This run uses the ASAP7 PDK with modified .lib files. The gates' delay, capacitance and power values were changed, so the results differ from those of the original ASAP7. The other PDK files (.lef, .gds, wire RC) are unchanged.

===== src/rtl/pio_bus_pkg.sv =====
// Shared state encoding, default geometry and timing for the PIO bus master and its peripherals.
package pio_bus_pkg;

  typedef enum logic [1:0] {
    StIdle   = 2'd0,
    StSetup  = 2'd1,
    StStrobe = 2'd2,
    StHold   = 2'd3
  } pio_state_e;

  localparam int unsigned DefAddrW     = 2;
  localparam int unsigned DefDataW     = 8;
  localparam int unsigned DefSetupCyc  = 1;
  localparam int unsigned DefStrobeCyc = 2;
  localparam int unsigned DefHoldCyc   = 1;
  localparam int unsigned StallLimit   = 255;

  function automatic int unsigned max3(input int unsigned a, input int unsigned b,
                                       input int unsigned c);
    int unsigned m;
    m = (a > b) ? a : b;
    return (m > c) ? m : c;
  endfunction

endpackage


===== src/rtl/pio_bus_timer.sv =====
// Loadable down-counter timing one bus phase; done_o is high while the count is zero.
module pio_bus_timer #(
  parameter int unsigned Width = 2
) (
  input  logic             clk_i,
  input  logic             reset_i,
  input  logic             load_i,
  input  logic [Width-1:0] load_val_i,
  output logic             done_o
);

  logic [Width-1:0] cnt_q, cnt_d;

  always_comb begin
    cnt_d = cnt_q;
    if (load_i) begin
      cnt_d = load_val_i;
    end else if (cnt_q != '0) begin
      cnt_d = cnt_q - 1'b1;
    end
  end

  always_ff @(posedge clk_i) begin
    if (reset_i) begin
      cnt_q <= '0;
    end else begin
      cnt_q <= cnt_d;
    end
  end

  assign done_o = (cnt_q == '0);

endmodule


===== src/rtl/pio_bus_master.sv =====
// PIO bus initiator: one valid/ready request becomes a setup/strobe/hold bus cycle.
// Optional PIO_MASTER_WAIT_EN adds bus_wait_n_i strobe stretching and rsp_err_o on stall timeout.
module pio_bus_master
  import pio_bus_pkg::*;
#(
  parameter int unsigned ADDR_W     = DefAddrW,
  parameter int unsigned DATA_W     = DefDataW,
  parameter int unsigned SETUP_CYC  = DefSetupCyc,
  parameter int unsigned STROBE_CYC = DefStrobeCyc,
  parameter int unsigned HOLD_CYC   = DefHoldCyc
) (
  input  logic              clk_i,
  input  logic              reset_i,
  input  logic              req_valid_i,
  output logic              req_ready_o,
  input  logic              req_write_i,
  input  logic [ADDR_W-1:0] req_addr_i,
  input  logic [DATA_W-1:0] req_wdata_i,
  output logic              rsp_valid_o,
  output logic [DATA_W-1:0] rsp_rdata_o,
  output logic              cs_n_o,
  output logic              we_n_o,
  output logic              oe_n_o,
  output logic [ADDR_W-1:0] addr_o,
  output logic [DATA_W-1:0] data_tx_o,
`ifdef PIO_MASTER_WAIT_EN
  input  logic              bus_wait_n_i,
  output logic              rsp_err_o,
`endif
  input  logic [DATA_W-1:0] data_rx_i
);

  localparam int unsigned TimerW = $clog2(max3(SETUP_CYC, STROBE_CYC, HOLD_CYC) + 1);
  localparam logic [TimerW-1:0] SetupLd  = TimerW'(SETUP_CYC - 1);
  localparam logic [TimerW-1:0] StrobeLd = TimerW'(STROBE_CYC - 1);
  localparam logic [TimerW-1:0] HoldLd   = TimerW'(HOLD_CYC - 1);

  pio_state_e        state_q, state_d;
  logic              write_q;
  logic [ADDR_W-1:0] addr_q;
  logic [DATA_W-1:0] data_q;
  logic [DATA_W-1:0] rdata_q;
  logic              cs_n_q, we_n_q, oe_n_q;
  logic              rsp_valid_q, rsp_valid_d;
  logic              tmr_load, tmr_done, leave_strobe, accept;
  logic [TimerW-1:0] tmr_val;

`ifdef PIO_MASTER_WAIT_EN
  localparam logic [7:0] StallMax = 8'(StallLimit);
  logic [7:0] stall_q, stall_d;
  logic       err_q;
`endif

  pio_bus_timer #(
    .Width (TimerW)
  ) u_timer (
    .clk_i      (clk_i),
    .reset_i    (reset_i),
    .load_i     (tmr_load),
    .load_val_i (tmr_val),
    .done_o     (tmr_done)
  );

  assign accept = (state_q == StIdle) && req_valid_i;

  always_comb begin
    state_d      = state_q;
    tmr_load     = 1'b0;
    tmr_val      = '0;
    leave_strobe = 1'b0;
    rsp_valid_d  = 1'b0;
`ifdef PIO_MASTER_WAIT_EN
    stall_d      = stall_q;
`endif
    case (state_q)
      StIdle: begin
        if (req_valid_i) begin
          state_d  = StSetup;
          tmr_load = 1'b1;
          tmr_val  = SetupLd;
        end
      end
      StSetup: begin
        if (tmr_done) begin
          state_d  = StStrobe;
          tmr_load = 1'b1;
          tmr_val  = StrobeLd;
        end
      end
      StStrobe: begin
        if (tmr_done) begin
`ifdef PIO_MASTER_WAIT_EN
          // Stretch the final strobe cycle while the peripheral holds wait low.
          if (!bus_wait_n_i && (stall_q != StallMax)) begin
            stall_d = stall_q + 1'b1;
          end else begin
            leave_strobe = 1'b1;
            stall_d      = '0;
          end
`else
          leave_strobe = 1'b1;
`endif
        end
      end
      StHold: begin
        if (tmr_done) begin
          state_d     = StIdle;
          rsp_valid_d = 1'b1;
        end
      end
      default: state_d = StIdle;
    endcase
    if (leave_strobe) begin
      state_d  = StHold;
      tmr_load = 1'b1;
      tmr_val  = HoldLd;
    end
  end

  // Strobes are registered from the next state so the pins never glitch.
  always_ff @(posedge clk_i) begin
    if (reset_i) begin
      state_q     <= StIdle;
      write_q     <= 1'b0;
      addr_q      <= '0;
      data_q      <= '0;
      rdata_q     <= '0;
      cs_n_q      <= 1'b1;
      we_n_q      <= 1'b1;
      oe_n_q      <= 1'b1;
      rsp_valid_q <= 1'b0;
    end else begin
      state_q     <= state_d;
      cs_n_q      <= (state_d != StStrobe);
      we_n_q      <= !((state_d == StStrobe) && write_q);
      oe_n_q      <= !((state_d == StStrobe) && !write_q);
      rsp_valid_q <= rsp_valid_d;
      if (accept) begin
        write_q <= req_write_i;
        addr_q  <= req_addr_i;
        data_q  <= req_wdata_i;
      end
      if (leave_strobe && !write_q) begin
        rdata_q <= data_rx_i;
      end
    end
  end

`ifdef PIO_MASTER_WAIT_EN
  always_ff @(posedge clk_i) begin
    if (reset_i) begin
      stall_q <= '0;
      err_q   <= 1'b0;
    end else begin
      stall_q <= stall_d;
      if (accept) begin
        err_q <= 1'b0;
      end else if (leave_strobe) begin
        err_q <= !bus_wait_n_i;
      end
    end
  end

  assign rsp_err_o = rsp_valid_q & err_q;
`endif

  assign req_ready_o = (state_q == StIdle);
  assign rsp_valid_o = rsp_valid_q;
  assign rsp_rdata_o = rdata_q;
  assign cs_n_o      = cs_n_q;
  assign we_n_o      = we_n_q;
  assign oe_n_o      = oe_n_q;
  assign addr_o      = addr_q;
  assign data_tx_o   = data_q;

endmodule


===== config.mk =====
export PLATFORM = asap7
export DESIGN_NAME = pio_bus_master
export DESIGN_NICKNAME = d
export VERILOG_FILES = /design/src/rtl/pio_bus_pkg.sv /design/src/rtl/pio_bus_timer.sv /design/src/rtl/pio_bus_master.sv
export SDC_FILE = /design/constraint.sdc
export NUM_CORES = 1
export LEC_CHECK = 0
export BUFFER_PORTS_ARGS = -buffer_cell BUFx2_ASAP7_75t_R
export CAP_MARGIN = 25
export CORE_MARGIN = 0.5
export CORE_UTILIZATION = 30
export CORNER = TC
export CTS_CLUSTER_SIZE = 30
export DETAILED_ROUTE_END_ITERATION = 8
export GPL_TIMING_DRIVEN = 0
export PLACE_DENSITY_LB_ADDON = 0.3
export REMOVE_ABC_BUFFERS = 1
export SYNTH_ARGS = -nofsm -noshare
export SYNTH_HDL_FRONTEND = slang
export SYNTH_HIERARCHICAL = 1
export SYNTH_MINIMUM_KEEP_SIZE = 0
export SYNTH_SLANG_ARGS = --single-unit
export TC_NLDM_LIB_FILES = /design/modified/asap7sc7p5t_AO_RVT_TT_nldm_211120.lib /design/modified/asap7sc7p5t_INVBUF_RVT_TT_nldm_220122.lib /design/modified/asap7sc7p5t_OA_RVT_TT_nldm_211120.lib /design/modified/asap7sc7p5t_SIMPLE_RVT_TT_nldm_211120.lib /design/modified/asap7sc7p5t_SEQ_RVT_TT_nldm_220123.lib

===== constraint.sdc =====
# times in ps, capacitances in fF
create_clock -name clk_i -period 840 [get_ports clk_i]
set_input_delay 168 -clock clk_i [delete_from_list [all_inputs] [get_ports clk_i]]
set_output_delay 168 -clock clk_i [all_outputs]
set_load 1 [all_outputs]

===== asap7_excerpts/config.mk =====
# Excerpt of asap7/config.mk
# A value set with ?= is a default, which the design's own settings replace.
export DONT_USE_CELLS          = *x1p*_ASAP7* *xp*_ASAP7*
export DONT_USE_CELLS          += SDF* ICG*
export PLACE_DENSITY ?= 0.60
export MIN_ROUTING_LAYER       ?= M2
export MIN_CLK_ROUTING_LAYER   ?= M4
export MAX_ROUTING_LAYER       ?= M7

===== asap7_excerpts/tech.lef =====
# Excerpt of asap7/lef/asap7_tech_1x_201209.lef
LAYER M1
  TYPE ROUTING ;
  DIRECTION VERTICAL ;
  PITCH 0.036 ;
  WIDTH 0.018 ;
END M1
LAYER M2
  TYPE ROUTING ;
  DIRECTION HORIZONTAL ;
  WIDTH 0.018 ;
  PITCH 0.045 0.036 ;
END M2
LAYER M3
  TYPE ROUTING ;
  DIRECTION VERTICAL ;
  PITCH 0.036 ;
  WIDTH 0.018 ;
END M3
LAYER M4
  TYPE ROUTING ;
  DIRECTION HORIZONTAL ;
  PITCH 0.048 ;
  WIDTH 0.024 ;
END M4
LAYER M5
  TYPE ROUTING ;
  DIRECTION VERTICAL ;
  PITCH 0.048 ;
  WIDTH 0.024 ;
END M5
LAYER M6
  TYPE ROUTING ;
  DIRECTION HORIZONTAL ;
  PITCH 0.064 ;
  WIDTH 0.032 ;
END M6
LAYER M7
  TYPE ROUTING ;
  DIRECTION VERTICAL ;
  PITCH 0.064 ;
  WIDTH 0.032 ;
  TYPE ROUTING ;
  DIRECTION VERTICAL ;
END M7
# Excerpt of asap7/lef/asap7sc7p5t_28_R_1x_220121a.lef
SITE asap7sc7p5t
  CLASS CORE ;
  SIZE 0.054 BY 0.270 ;
END asap7sc7p5t

===== asap7_excerpts/setRC.tcl =====
# Excerpt of asap7/setRC.tcl
# kohm/um and fF/um, for estimates until the routed wires are extracted.
set_layer_rc -layer M2 -resistance 4.62311E-02 -capacitance 1.84542E-01
set_layer_rc -layer M3 -resistance 3.63251E-02 -capacitance 1.53955E-01
set_layer_rc -layer M4 -resistance 2.03083E-02 -capacitance 1.89434E-01
set_layer_rc -layer M5 -resistance 1.93005E-02 -capacitance 1.71593E-01
set_layer_rc -layer M6 -resistance 1.18619E-02 -capacitance 1.76146E-01
set_layer_rc -layer M7 -resistance 1.25311E-02 -capacitance 1.47030E-01
set_wire_rc -signal -resistance 3.23151E-02 -capacitance 1.73323E-01
set_wire_rc -clock -resistance 5.13971E-02 -capacitance 1.44549E-01

===== asap7_excerpts/modified/cells.lib =====
/* modified .lib (not the original values) */
/* Excerpt of the modified library that the flow read. It holds, for a selection of cell families,
   the type with the most total area after synthesis. Some cells of the worst setup path after
   synthesis are included. Some of that path's arcs have their delay table, with only the index
   points near the path's slews and loads. Of an arc's conditions, only those that set its delay on
   the path are kept. Further tables are examples, with their first few index points only. All files
   have the units and conditions of the first. Other cells, attributes and tables are omitted. */
/* /design/modified/asap7sc7p5t_AO_RVT_TT_nldm_211120.lib (modified) */
library (asap7sc7p5t_AO_RVT_TT_nldm_211120) {
  delay_model : table_lookup;
  capacitive_load_unit (1,ff);
  leakage_power_unit : "1pW";
  time_unit : "1ps";
  voltage_unit : "1V";
  nom_voltage : 0.7;
  lu_table_template (delay_template_7x7_x1) {
    variable_1 : input_net_transition;
    variable_2 : total_output_net_capacitance;
  }
  cell (AO211x2_ASAP7_75t_R) {
    area : 0.23328;
    leakage_power () {
      value : 234.706;
    }
    pin (Y) {
      direction : output;
      function : "(A1 * A2) + (B) + (C)";
      timing () {
        related_pin : "A1";
        timing_sense : positive_unate;
        timing_type : combinational;
        cell_rise (delay_template_7x7_x1) {
          index_1 ("5, 10");
          index_2 ("1.44, 2.88, 5.76");
          values ( \
            "25.5072, 29.1771, 35.431", \
            "26.8016, 30.493, 36.7486" \
          );
        }
      }
    }
    pin (A1) {
      direction : input;
      capacitance : 0.750861;
    }
    pin (A2) {
      direction : input;
      capacitance : 0.707484;
    }
    pin (B) {
      direction : input;
      capacitance : 0.680711;
    }
    pin (C) {
      direction : input;
      capacitance : 0.713691;
    }
  }
}
/* /design/modified/asap7sc7p5t_INVBUF_RVT_TT_nldm_220122.lib (modified) */
library (asap7sc7p5t_INVBUF_RVT_TT_nldm_211120) {
  lu_table_template (delay_template_7x7_x1) {
    variable_1 : input_net_transition;
    variable_2 : total_output_net_capacitance;
  }
  power_lut_template (power_template_7x7_x1) {
    variable_1 : input_transition_time;
    variable_2 : total_output_net_capacitance;
  }
  cell (BUFx12f_ASAP7_75t_R) {
    area : 0.26244;
    pin (Y) {
      direction : output;
      function : "A";
      timing () {
        related_pin : "A";
        timing_sense : positive_unate;
        timing_type : combinational;
        cell_rise (delay_template_7x7_x1) {
          index_1 ("20, 40, 80");
          index_2 ("5.76, 11.52");
          values ( \
            "32.1085, 36.2005", \
            "39.8486, 44.0468", \
            "50.4871, 54.8604" \
          );
        }
      }
    }
    pin (A) {
      direction : input;
      capacitance : 2.34288;
    }
  }
  cell (BUFx6f_ASAP7_75t_R) {
    area : 0.1458;
    leakage_power () {
      value : 695.762;
    }
    pin (Y) {
      direction : output;
      function : "A";
      timing () {
        related_pin : "A";
        timing_sense : positive_unate;
        timing_type : combinational;
        cell_fall (delay_template_7x7_x1) {
          index_1 ("10, 20, 40");
          index_2 ("2.88, 5.76");
          values ( \
            "28.1204, 31.6986", \
            "33.804, 37.3315", \
            "43.3652, 47.0677" \
          );
        }
      }
      internal_power () {
        related_pin : "A";
        rise_power (power_template_7x7_x1) {
          index_1 ("5, 10, 20");
          index_2 ("2.88, 5.76");
          values ( \
            "0.455654, 0.476295", \
            "0.446274, 0.465432", \
            "0.433135, 0.449102" \
          );
        }
      }
    }
    pin (A) {
      direction : input;
      capacitance : 1.20287;
    }
  }
  cell (INVx1_ASAP7_75t_R) {
    area : 0.04374;
    leakage_power () {
      value : 117.665;
    }
    pin (Y) {
      direction : output;
      function : "!A";
      timing () {
        related_pin : "A";
        timing_sense : negative_unate;
        timing_type : combinational;
        cell_rise (delay_template_7x7_x1) {
          index_1 ("5, 10, 20");
          index_2 ("0.72, 1.44, 2.88");
          values ( \
            "9.60094, 13.6793, 21.6499", \
            "12.0921, 16.1461, 24.0649", \
            "16.1145, 21.2234, 29.4188" \
          );
        }
      }
    }
    pin (A) {
      direction : input;
      capacitance : 0.644725;
    }
  }
}
/* /design/modified/asap7sc7p5t_OA_RVT_TT_nldm_211120.lib (modified) */
library (asap7sc7p5t_OA_RVT_TT_nldm_211120) {
  lu_table_template (delay_template_7x7_x1) {
    variable_1 : input_net_transition;
    variable_2 : total_output_net_capacitance;
  }
  power_lut_template (power_template_7x7_x1) {
    variable_1 : input_transition_time;
    variable_2 : total_output_net_capacitance;
  }
  cell (OA211x2_ASAP7_75t_R) {
    area : 0.11664;
    leakage_power () {
      value : 272.527;
    }
    pin (Y) {
      direction : output;
      function : "(A1 * B * C) + (A2 * B * C)";
      timing () {
        related_pin : "B";
        timing_sense : positive_unate;
        timing_type : combinational;
        when : "(A1 * A2 * C)";
        cell_fall (delay_template_7x7_x1) {
          index_1 ("5, 10, 20");
          index_2 ("1.44, 2.88, 5.76");
          values ( \
            "56.4949, 62.9496, 73.2988", \
            "59.305, 65.8137, 76.102", \
            "64.6186, 71.096, 81.4539" \
          );
        }
      }
      internal_power () {
        related_pin : "C";
        when : "(!A1 * A2 * B)";
        rise_power (power_template_7x7_x1) {
          index_1 ("5, 10, 20");
          index_2 ("1.44, 2.88");
          values ( \
            "0.151434, 0.156409", \
            "0.149848, 0.154934", \
            "0.148719, 0.153415" \
          );
        }
      }
    }
    pin (A1) {
      direction : input;
      capacitance : 0.414878;
    }
    pin (A2) {
      direction : input;
      capacitance : 0.439372;
    }
    pin (B) {
      direction : input;
      capacitance : 0.33474;
    }
    pin (C) {
      direction : input;
      capacitance : 0.343786;
    }
  }
}
/* /design/modified/asap7sc7p5t_SIMPLE_RVT_TT_nldm_211120.lib (modified) */
library (asap7sc7p5t_SIMPLE_RVT_TT_nldm_211120) {
  lu_table_template (delay_template_7x7_x1) {
    variable_1 : input_net_transition;
    variable_2 : total_output_net_capacitance;
  }
  cell (AND2x2_ASAP7_75t_R) {
    area : 0.08748;
    leakage_power () {
      value : 248.645;
    }
    pin (Y) {
      direction : output;
      function : "(A * B)";
      timing () {
        related_pin : "A";
        timing_sense : positive_unate;
        timing_type : combinational;
        cell_rise (delay_template_7x7_x1) {
          index_1 ("5, 10, 20");
          index_2 ("1.44, 2.88, 5.76");
          values ( \
            "28.6475, 33.9301, 43.1081", \
            "30.4333, 35.6999, 44.9132", \
            "33.8367, 39.0943, 48.2841" \
          );
        }
      }
    }
    pin (A) {
      direction : input;
      capacitance : 0.565491;
    }
    pin (B) {
      direction : input;
      capacitance : 0.615797;
    }
  }
  cell (NAND2x1_ASAP7_75t_R) {
    area : 0.08748;
    leakage_power () {
      value : 175.172;
    }
    pin (Y) {
      direction : output;
      function : "(!A) + (!B)";
      timing () {
        related_pin : "B";
        timing_sense : negative_unate;
        timing_type : combinational;
        cell_fall (delay_template_7x7_x1) {
          index_1 ("20, 40");
          index_2 ("0.72, 1.44");
          values ( \
            "16.9582, 21.7606", \
            "21.4201, 28.0527" \
          );
        }
      }
    }
    pin (A) {
      direction : input;
      capacitance : 1.11891;
    }
    pin (B) {
      direction : input;
      capacitance : 1.11907;
    }
  }
  cell (NAND3x2_ASAP7_75t_R) {
    area : 0.2916;
    pin (Y) {
      direction : output;
      function : "(!A) + (!B) + (!C)";
      timing () {
        related_pin : "C";
        timing_sense : negative_unate;
        timing_type : combinational;
        cell_rise (delay_template_7x7_x1) {
          index_1 ("5, 10");
          index_2 ("2.88, 5.76");
          values ( \
            "29.1848, 39.1149", \
            "32.1562, 42.2331" \
          );
        }
      }
    }
    pin (A) {
      direction : input;
      capacitance : 2.98754;
    }
    pin (B) {
      direction : input;
      capacitance : 2.92034;
    }
    pin (C) {
      direction : input;
      capacitance : 2.69468;
    }
  }
  cell (OR4x1_ASAP7_75t_R) {
    area : 0.10206;
    leakage_power () {
      value : 162.553;
    }
    pin (Y) {
      direction : output;
      function : "(A) + (B) + (C) + (D)";
      timing () {
        related_pin : "A";
        timing_sense : positive_unate;
        timing_type : combinational;
        cell_rise (delay_template_7x7_x1) {
          index_1 ("5, 10");
          index_2 ("0.72, 1.44, 2.88");
          values ( \
            "16.7357, 20.5371, 27.7576", \
            "18.8373, 22.6208, 29.848" \
          );
        }
      }
    }
    pin (A) {
      direction : input;
      capacitance : 0.649831;
    }
    pin (B) {
      direction : input;
      capacitance : 0.601522;
    }
    pin (C) {
      direction : input;
      capacitance : 0.597077;
    }
    pin (D) {
      direction : input;
      capacitance : 0.618283;
    }
  }
  cell (TIELOx1_ASAP7_75t_R) {
    area : 0.04374;
    leakage_power () {
      value : 3.12907;
    }
    pin (L) {
      direction : output;
      function : "0";
    }
  }
}
/* /design/modified/asap7sc7p5t_SEQ_RVT_TT_nldm_220123.lib (modified) */
library (asap7sc7p5t_SEQ_RVT_TT_nldm_220123) {
  lu_table_template (delay_template_7x7) {
    variable_1 : input_net_transition;
    variable_2 : total_output_net_capacitance;
  }
  power_lut_template (passive_power_template_7x1) {
    variable_1 : input_transition_time;
  }
  cell (DFFHQNx1_ASAP7_75t_R) {
    area : 0.2916;
    leakage_power () {
      value : 326.227;
    }
    pin (QN) {
      direction : output;
      function : "IQN";
      timing () {
        related_pin : "CLK";
        timing_sense : non_unate;
        timing_type : rising_edge;
        cell_rise (delay_template_7x7) {
          index_1 ("5, 10");
          index_2 ("0.72, 1.44, 2.88");
          values ( \
            "47.3545, 52.2761, 60.2918", \
            "49.0974, 54.0246, 62.0421" \
          );
        }
      }
    }
    pin (CLK) {
      direction : input;
      capacitance : 0.403526;
      internal_power () {
        when : "(!D * !QN)";
        fall_power (passive_power_template_7x1) {
          index_1 ("5, 10, 20");
          values ( \
            "0.430378, 0.427804, 0.423379" \
          );
        }
      }
    }
    pin (D) {
      direction : input;
      capacitance : 0.474999;
    }
    ff (IQN,IQNN) {
      clocked_on : "CLK";
      next_state : "!D";
    }
  }
}

The following results are with the modified .lib, not the original.
---- Yosys cells after proc, flatten, opt, wreduce, memory -nomap -nowiden ----
Cells that the tools add are included.
word-level totals
  word-level logic and storage cells ...... 44
  input port bits ......................... 22
  flip-flop bits (word level) ............. 27
  output and inout bits ................... 23
operators by class
  eq/ne operators ......................... 5
  reduce and logical (&&, ||, !) cells .... 12
  muxes and demuxes ....................... 15
  add/subtract/negate cells ............... 1
  bitwise gates (word level) .............. 1
operators with widths
  cell                   number
  $mux W2                7
  $eq A2 B2 Y1 const B   3
  $mux W1                6
  $pmux W2 S3            1
  $logic_and A1 B1 Y1    4
  $logic_not A2 Y1       2
  $reduce_bool A2 Y1     2
  $logic_not A1 Y1       3
  $eq A2 B1 Y1 const B   1
  $ne A2 B2 Y1 const B   1
  $pmux W1 S2            1
  $reduce_or A2 Y1       1
  $sub A2 B1 Y2 const B  1
  $not A1 Y1             1

---- Depth between registers and ports, before layout ----
  depth in word-level cells ............... 7
  depth in mapped cells ................... 6
  gate-level depth less buffers ........... 6

---- Hierarchy ----
Netlist, hierarchy kept.
modules (own cells, without submodules)
  module          sequential area each (um2)  cells an instance  instances  area each (um2)
  pio_bus_master  7.290                       137                1          17.977
  pio_bus_timer   0.583                       10                 1          1.312

---- Least setup slack after synthesis ----
No wires, ideal clock.
  path kind ............................... input to register
  from .................................... input req_valid_i
  to ...................................... register addr_q[1], in the netlist addr_o[1]
  stages on the path ...................... 5
  data required time ...................... 834.1 ps
  path slack .............................. 473.6 ps
  library setup time ...................... 5.9 ps
  arrival time ............................ 360.6 ps
  path buffers ............................ 2
  path through ............................ NAND3x2 > BUFx12f > NAND2x1 > OA211x2 > BUFx6f
on the way
  word-level cells in the longest chain between the ends .. 1
RTL lines
  element                 RTL line               text
  start: declaration      pio_bus_master.sv:14   input logic req_valid_i,
  $logic_and A1 B1 Y1     pio_bus_master.sv:64   assign accept = (state_q == StIdle) && req_valid_i;
  end signal: assignment  pio_bus_master.sv:140  addr_q <= req_addr_i;
  end: declaration        pio_bus_master.sv:40   logic [ADDR_W-1:0] addr_q;
Every way passes these cells.
A chain may end at the register's enable or synchronous reset.

---- Final worst setup path ----
  from .................................... register state_q[1]
  to ...................................... output req_ready_o
on the way
  word-level cells in the longest chain between the ends .. 1
RTL lines
  element                   RTL line               text
  start: declaration        pio_bus_master.sv:38   pio_state_e state_q, state_d;
  start signal: assignment  pio_bus_master.sv:123  state_q <= StIdle;
  start signal: assignment  pio_bus_master.sv:133  state_q <= state_d;
  $logic_not A2 Y1          pio_bus_master.sv:167  assign req_ready_o = (state_q == StIdle);
  end: declaration          pio_bus_master.sv:15   output logic req_ready_o,
Every way passes these cells.

---- Use of the excerpt's cells after synthesis ----
cells by type
  library cell      number  area of all instances (um2)
  DFFHQNx1          27      7.873
  OA211x2           21      2.449
  BUFx6f            11      1.604
  NAND2x1           15      1.312
  INVx1             29      1.268
  OR4x1             9       0.919
  AO211x2           2       0.467
  NAND3x2           1       0.292
  BUFx12f           1       0.262
  AND2x2            2       0.175
  TIELOx1           1       0.044
  other types (10)  28      2.624
  all cells         147     19.289

---- Worst setup path after synthesis, arc by arc ----
No wires, ideal clock.
start of the path
  path kind ............................... input to register
  input arrival ........................... 168.0 ps
arcs
  library cell  timing arc  edge in and out  slew at the input (ps)  load capacitance (fF)  arc delay (ps)  output arrival (ps)
  NAND3x2       C -> Y      fall -> rise     0.0                     5.11                   33.8            201.8
  BUFx12f       A -> Y      rise -> rise     62.8                    10.50                  49.4            251.2
  NAND2x1       B -> Y      rise -> fall     23.5                    0.33                   15.0            266.2
  OA211x2       B -> Y      fall -> fall     16.6                    1.20                   61.7            327.9
  BUFx6f        A -> Y      fall -> fall     23.8                    0.47                   32.6            360.6
at the end point
  arrival time ............................ 360.6 ps
  data required time ...................... 834.1 ps
  path slack .............................. 473.6 ps

The following results are with the modified .lib, not the original.
==> results.md <==
* Proportion of synthesized flip-flops having asynchronous set or reset at 0%
* Ant diodes at 0
* RSZ-0062 raised after global routing: false
* Clock Path Buffers at 2
* Vias per std cell at 5.14
* Routed wire length on M4 at around 26 um
* Share of the yosys chip area belonging to registers at 40.8%
* Clock tree from TritonCTS: built
* Worst Max-Slew Pin Slew at 195 ps
* Syn_area_per_cell at ~0.13 um2
* Crit path kind: reg2out
* Most area-hungry cell type in the Yosys netlist: DFFHQNx1
* Routability congestion estimate from global placement at approximately 0.48
* Max-slew violations at 0
* Worst-case vdd ir drop at 0.829 mV
* Count of vias placed by the detailed router at 1167
* Finish-stage setup viols at 0
* I/O pin cnt at 45
* GRT Total Usage at around 4.8%
* Largest family of logic cells by synthesized area: buffers and inverters
* Area share of the largest cell type after synthesis at 40.8%
* Max-slew headroom at 39.2%
* Final worst clock skew at about 6.9 ps
* Max Clk Rate at 2.12 GHz
* Final HPWL from detailed placement at 214 um
* Count of buffer and inverter cells on the critical path at 1
* Total count of hold-check failures in the final report at 0
* Status: finished, final reports clean
* Root Driver: BUFx2
* Most common cell in the synthesized netlist: INVx1
* Total number of yosys warnings at 33
* Synthesis-to-finish area growth at 11.3%
* Number of nets with antenna violations after routing at 0
* Gate count after technology mapping at 147
* Sum of overflow across all layers after global routing at 0
* Slowest cell on the critical path: DFFHQNx1
* Detailed router's first-iteration violation count at 20
* CTS clk-pin slew, worst paths at a little under 70 ps
* Quantity of hold-fixing buffers added after cts at 0
* Drt drc at 0
* Syn Std Cell Area at 19.3 um2
* Peak fanout along the critical path at 16
* Setup Fix Bufs, Post-CTS at 0
* Number of buffers added by the clock tree synthesis step at 3
* Buffers added on ports at 44
* Xor/xnor cell area share of the yosys netlist at 0%
* Fraction of final layout cells with drive strength greater than 1 at 46.7%
* M2 routed wirelength after detailed routing at 130 um
* Clock Sink Count at 27
* WP data required at 672 ps
* Number of global-route vias before repair at about 1200
* Crit path time final at 472 ps
* Post-synthesis compound-gate area fraction at 19.3%
* Latest clock arrival within the worst-skew pair at 82 ps
* Width of the chip at about 9.0 um
* Cell chain of the critical path: AND2x2, BUFx2
* Endpoint class of the critical path: output port
* DRT Pass-1 Iters at 2
* Final period utilization at ~56%
* Distinct cell type count of the synthesized netlist at 21
* Fin nets at 192
* Flops & latches, synth at 27
* Placement row count at 29
* Startpoint kind of the worst setup timing path: flop
* Min-delay worst type: reg2reg
* Initial core utilization at 31.0%
* M3 wire length at 124 um
* Filler cells at 318
* Level count of the clock H-tree at 1
* Maximum number of pins on one net before global-route repair at 23
* Number of instances resized during post-cts repair at 0
* Cell family with the largest share of critical-path delay: flip-flops
* Reported leakage power at 28.6 nW
* CP peak stage delay at approximately 120 ps
* Final sum of negative setup slack at 0 ps
* Adder-cell share of the synthesized area at 0%
* Area occupied by multi-input gates at 7.04 um2
* Hold WS at around 68 ps
* Global-route wire length before repair at a little under 500 um
* Total instance count after detailed placement at approximately 220
* Power density over the cells at 3850 mW/mm2
* Top post-synthesis cells by count: 29 x INVx1, 27 x DFFHQNx1, 21 x OA211x2
* Sequential cell area in the final layout at between 7 and 8 um2
* DIE AREA at 81.3 um2
* Critical path arrival at between 300 and 400 ps
* Core region area at 62.2 um2
* Simple-gate share of the synthesized area at 17.2%
* Synth area leaders: DFFHQNx1 41%, OA211x2 13%, BUFx6f 8.3%, NAND2x1 6.8%, INVx1 6.6%
* Vertical die dimension at roughly 9 um
* Maximum Capacitance Violations at 0
* Most instantiated flip-flop cell in the synthesis netlist: DFFHQNx1
* Total wire length after detailed routing at 296 um
* Number of standard cells in the layout, taps in and fillers out at around 230
* Routed length per placed instance at about 1.3 um
-- logic make-up after synthesis --
kind of cell           after synthesis
buffers and inverters               56
and+or+nand+nor                     33
AOI/OAI and AO/OA                   30
DFF                                 27
other                                1
-- path summary, 6_finish.rpt --
| check | startpoint | end | slack [ps] | cells after the start |
|---|---|---|---|---|
| worst max register to register | state_q[1]$_SDFF_PP0_ | data_tx_o[6]$_SDFFE_PP0P_ | 474 | 3 |
| worst max-delay path | state_q[1]$_SDFF_PP0_ | req_ready_o | 368 | 2 |
| worst min register to register | write_q$_SDFFE_PP0P_ | we_n_o$_SDFF_PP1_ | 68 | 1 |
| worst min-delay path | write_q$_SDFFE_PP0P_ | we_n_o$_SDFF_PP1_ | 68 | 1 |
-- metrics by stage --
step	area (um2)	utilization, %	power, mW	setup WS, ps
5_1_grt	21.5	34.6	0.0866	352
2_1_floorplan	16.3	-	0.0606	490
4_1_cts	21.5	34.6	0.0837	364
3_3_place_gp	21.2	34.1	0.0698	413
3_5_place_dp	21.2	34.1	0.0698	413
6_report	21.5	34.6	0.0826	368
-- layout by cell type, fill, tap and decap left out, drive strengths merged --
| cell | synthesis | routed |
|---|---|---|
| BUF | 26 | 47 |
| INV | 30 | 31 |
| AO211 | 2 | 2 |
| AO21 | 1 | 1 |
| OR4 | 9 | 9 |
| TIELO | 1 | 1 |
| OR3 | 4 | 4 |
| OA21 | 2 | 2 |
| AOI21 | 3 | 3 |
| NAND2 | 16 | 16 |
| AND2 | 2 | 2 |
| OA211 | 21 | 21 |
| AOI211 | 1 | 1 |
| NAND3 | 1 | 1 |
| DFFHQN | 27 | 27 |
| AND4 | 1 | 1 |
-- layout make-up --
type | count | share of cell area, %
repair buffers | 44 | 14.9
inverters | 30 | 6.18
tie cells | 1 | 0.204
well taps | 58 | 7.88
clock buffers | 3 | 1.02
clock inverters | 1 | 0.339
flip-flops and latches | 27 | 36.7
multi-input cells | 63 | 32.8
-- registers in the layout (all words and copies together) (netlist names) --
| signal | cells |
|---|---|
| rsp_valid_o | 1 |
| write_q | 1 |
| data_tx_o | 8 |
| cs_n_o | 1 |
| addr_o | 2 |
| oe_n_o | 1 |
| u_timer/cnt_q | 2 |
| state_q | 2 |
| we_n_o | 1 |
| rsp_rdata_o | 8 |
-- per-layer routing --
layer	part of all wire, %	track usage [%]	vias up
M5	4.7	2.01	0
M3	42	8.90	57
M7	0	0	-
M2	44	10.7	588
M6	0	0	0
M4	8.8	1.88	18
M1	-	-	504
-- power by group --
part | switching (mW) | leakage, nW | internal, mW
combinational | 0.0149 | 19.5 | 0.0124
clock | 0.0107 | 0.524 | 0.00370
sequential | 0.00560 | 8.55 | 0.0352
total | 0.0312 | 28.6 | 0.0514
No activity file was read; power rests on OpenSTA's default activity.
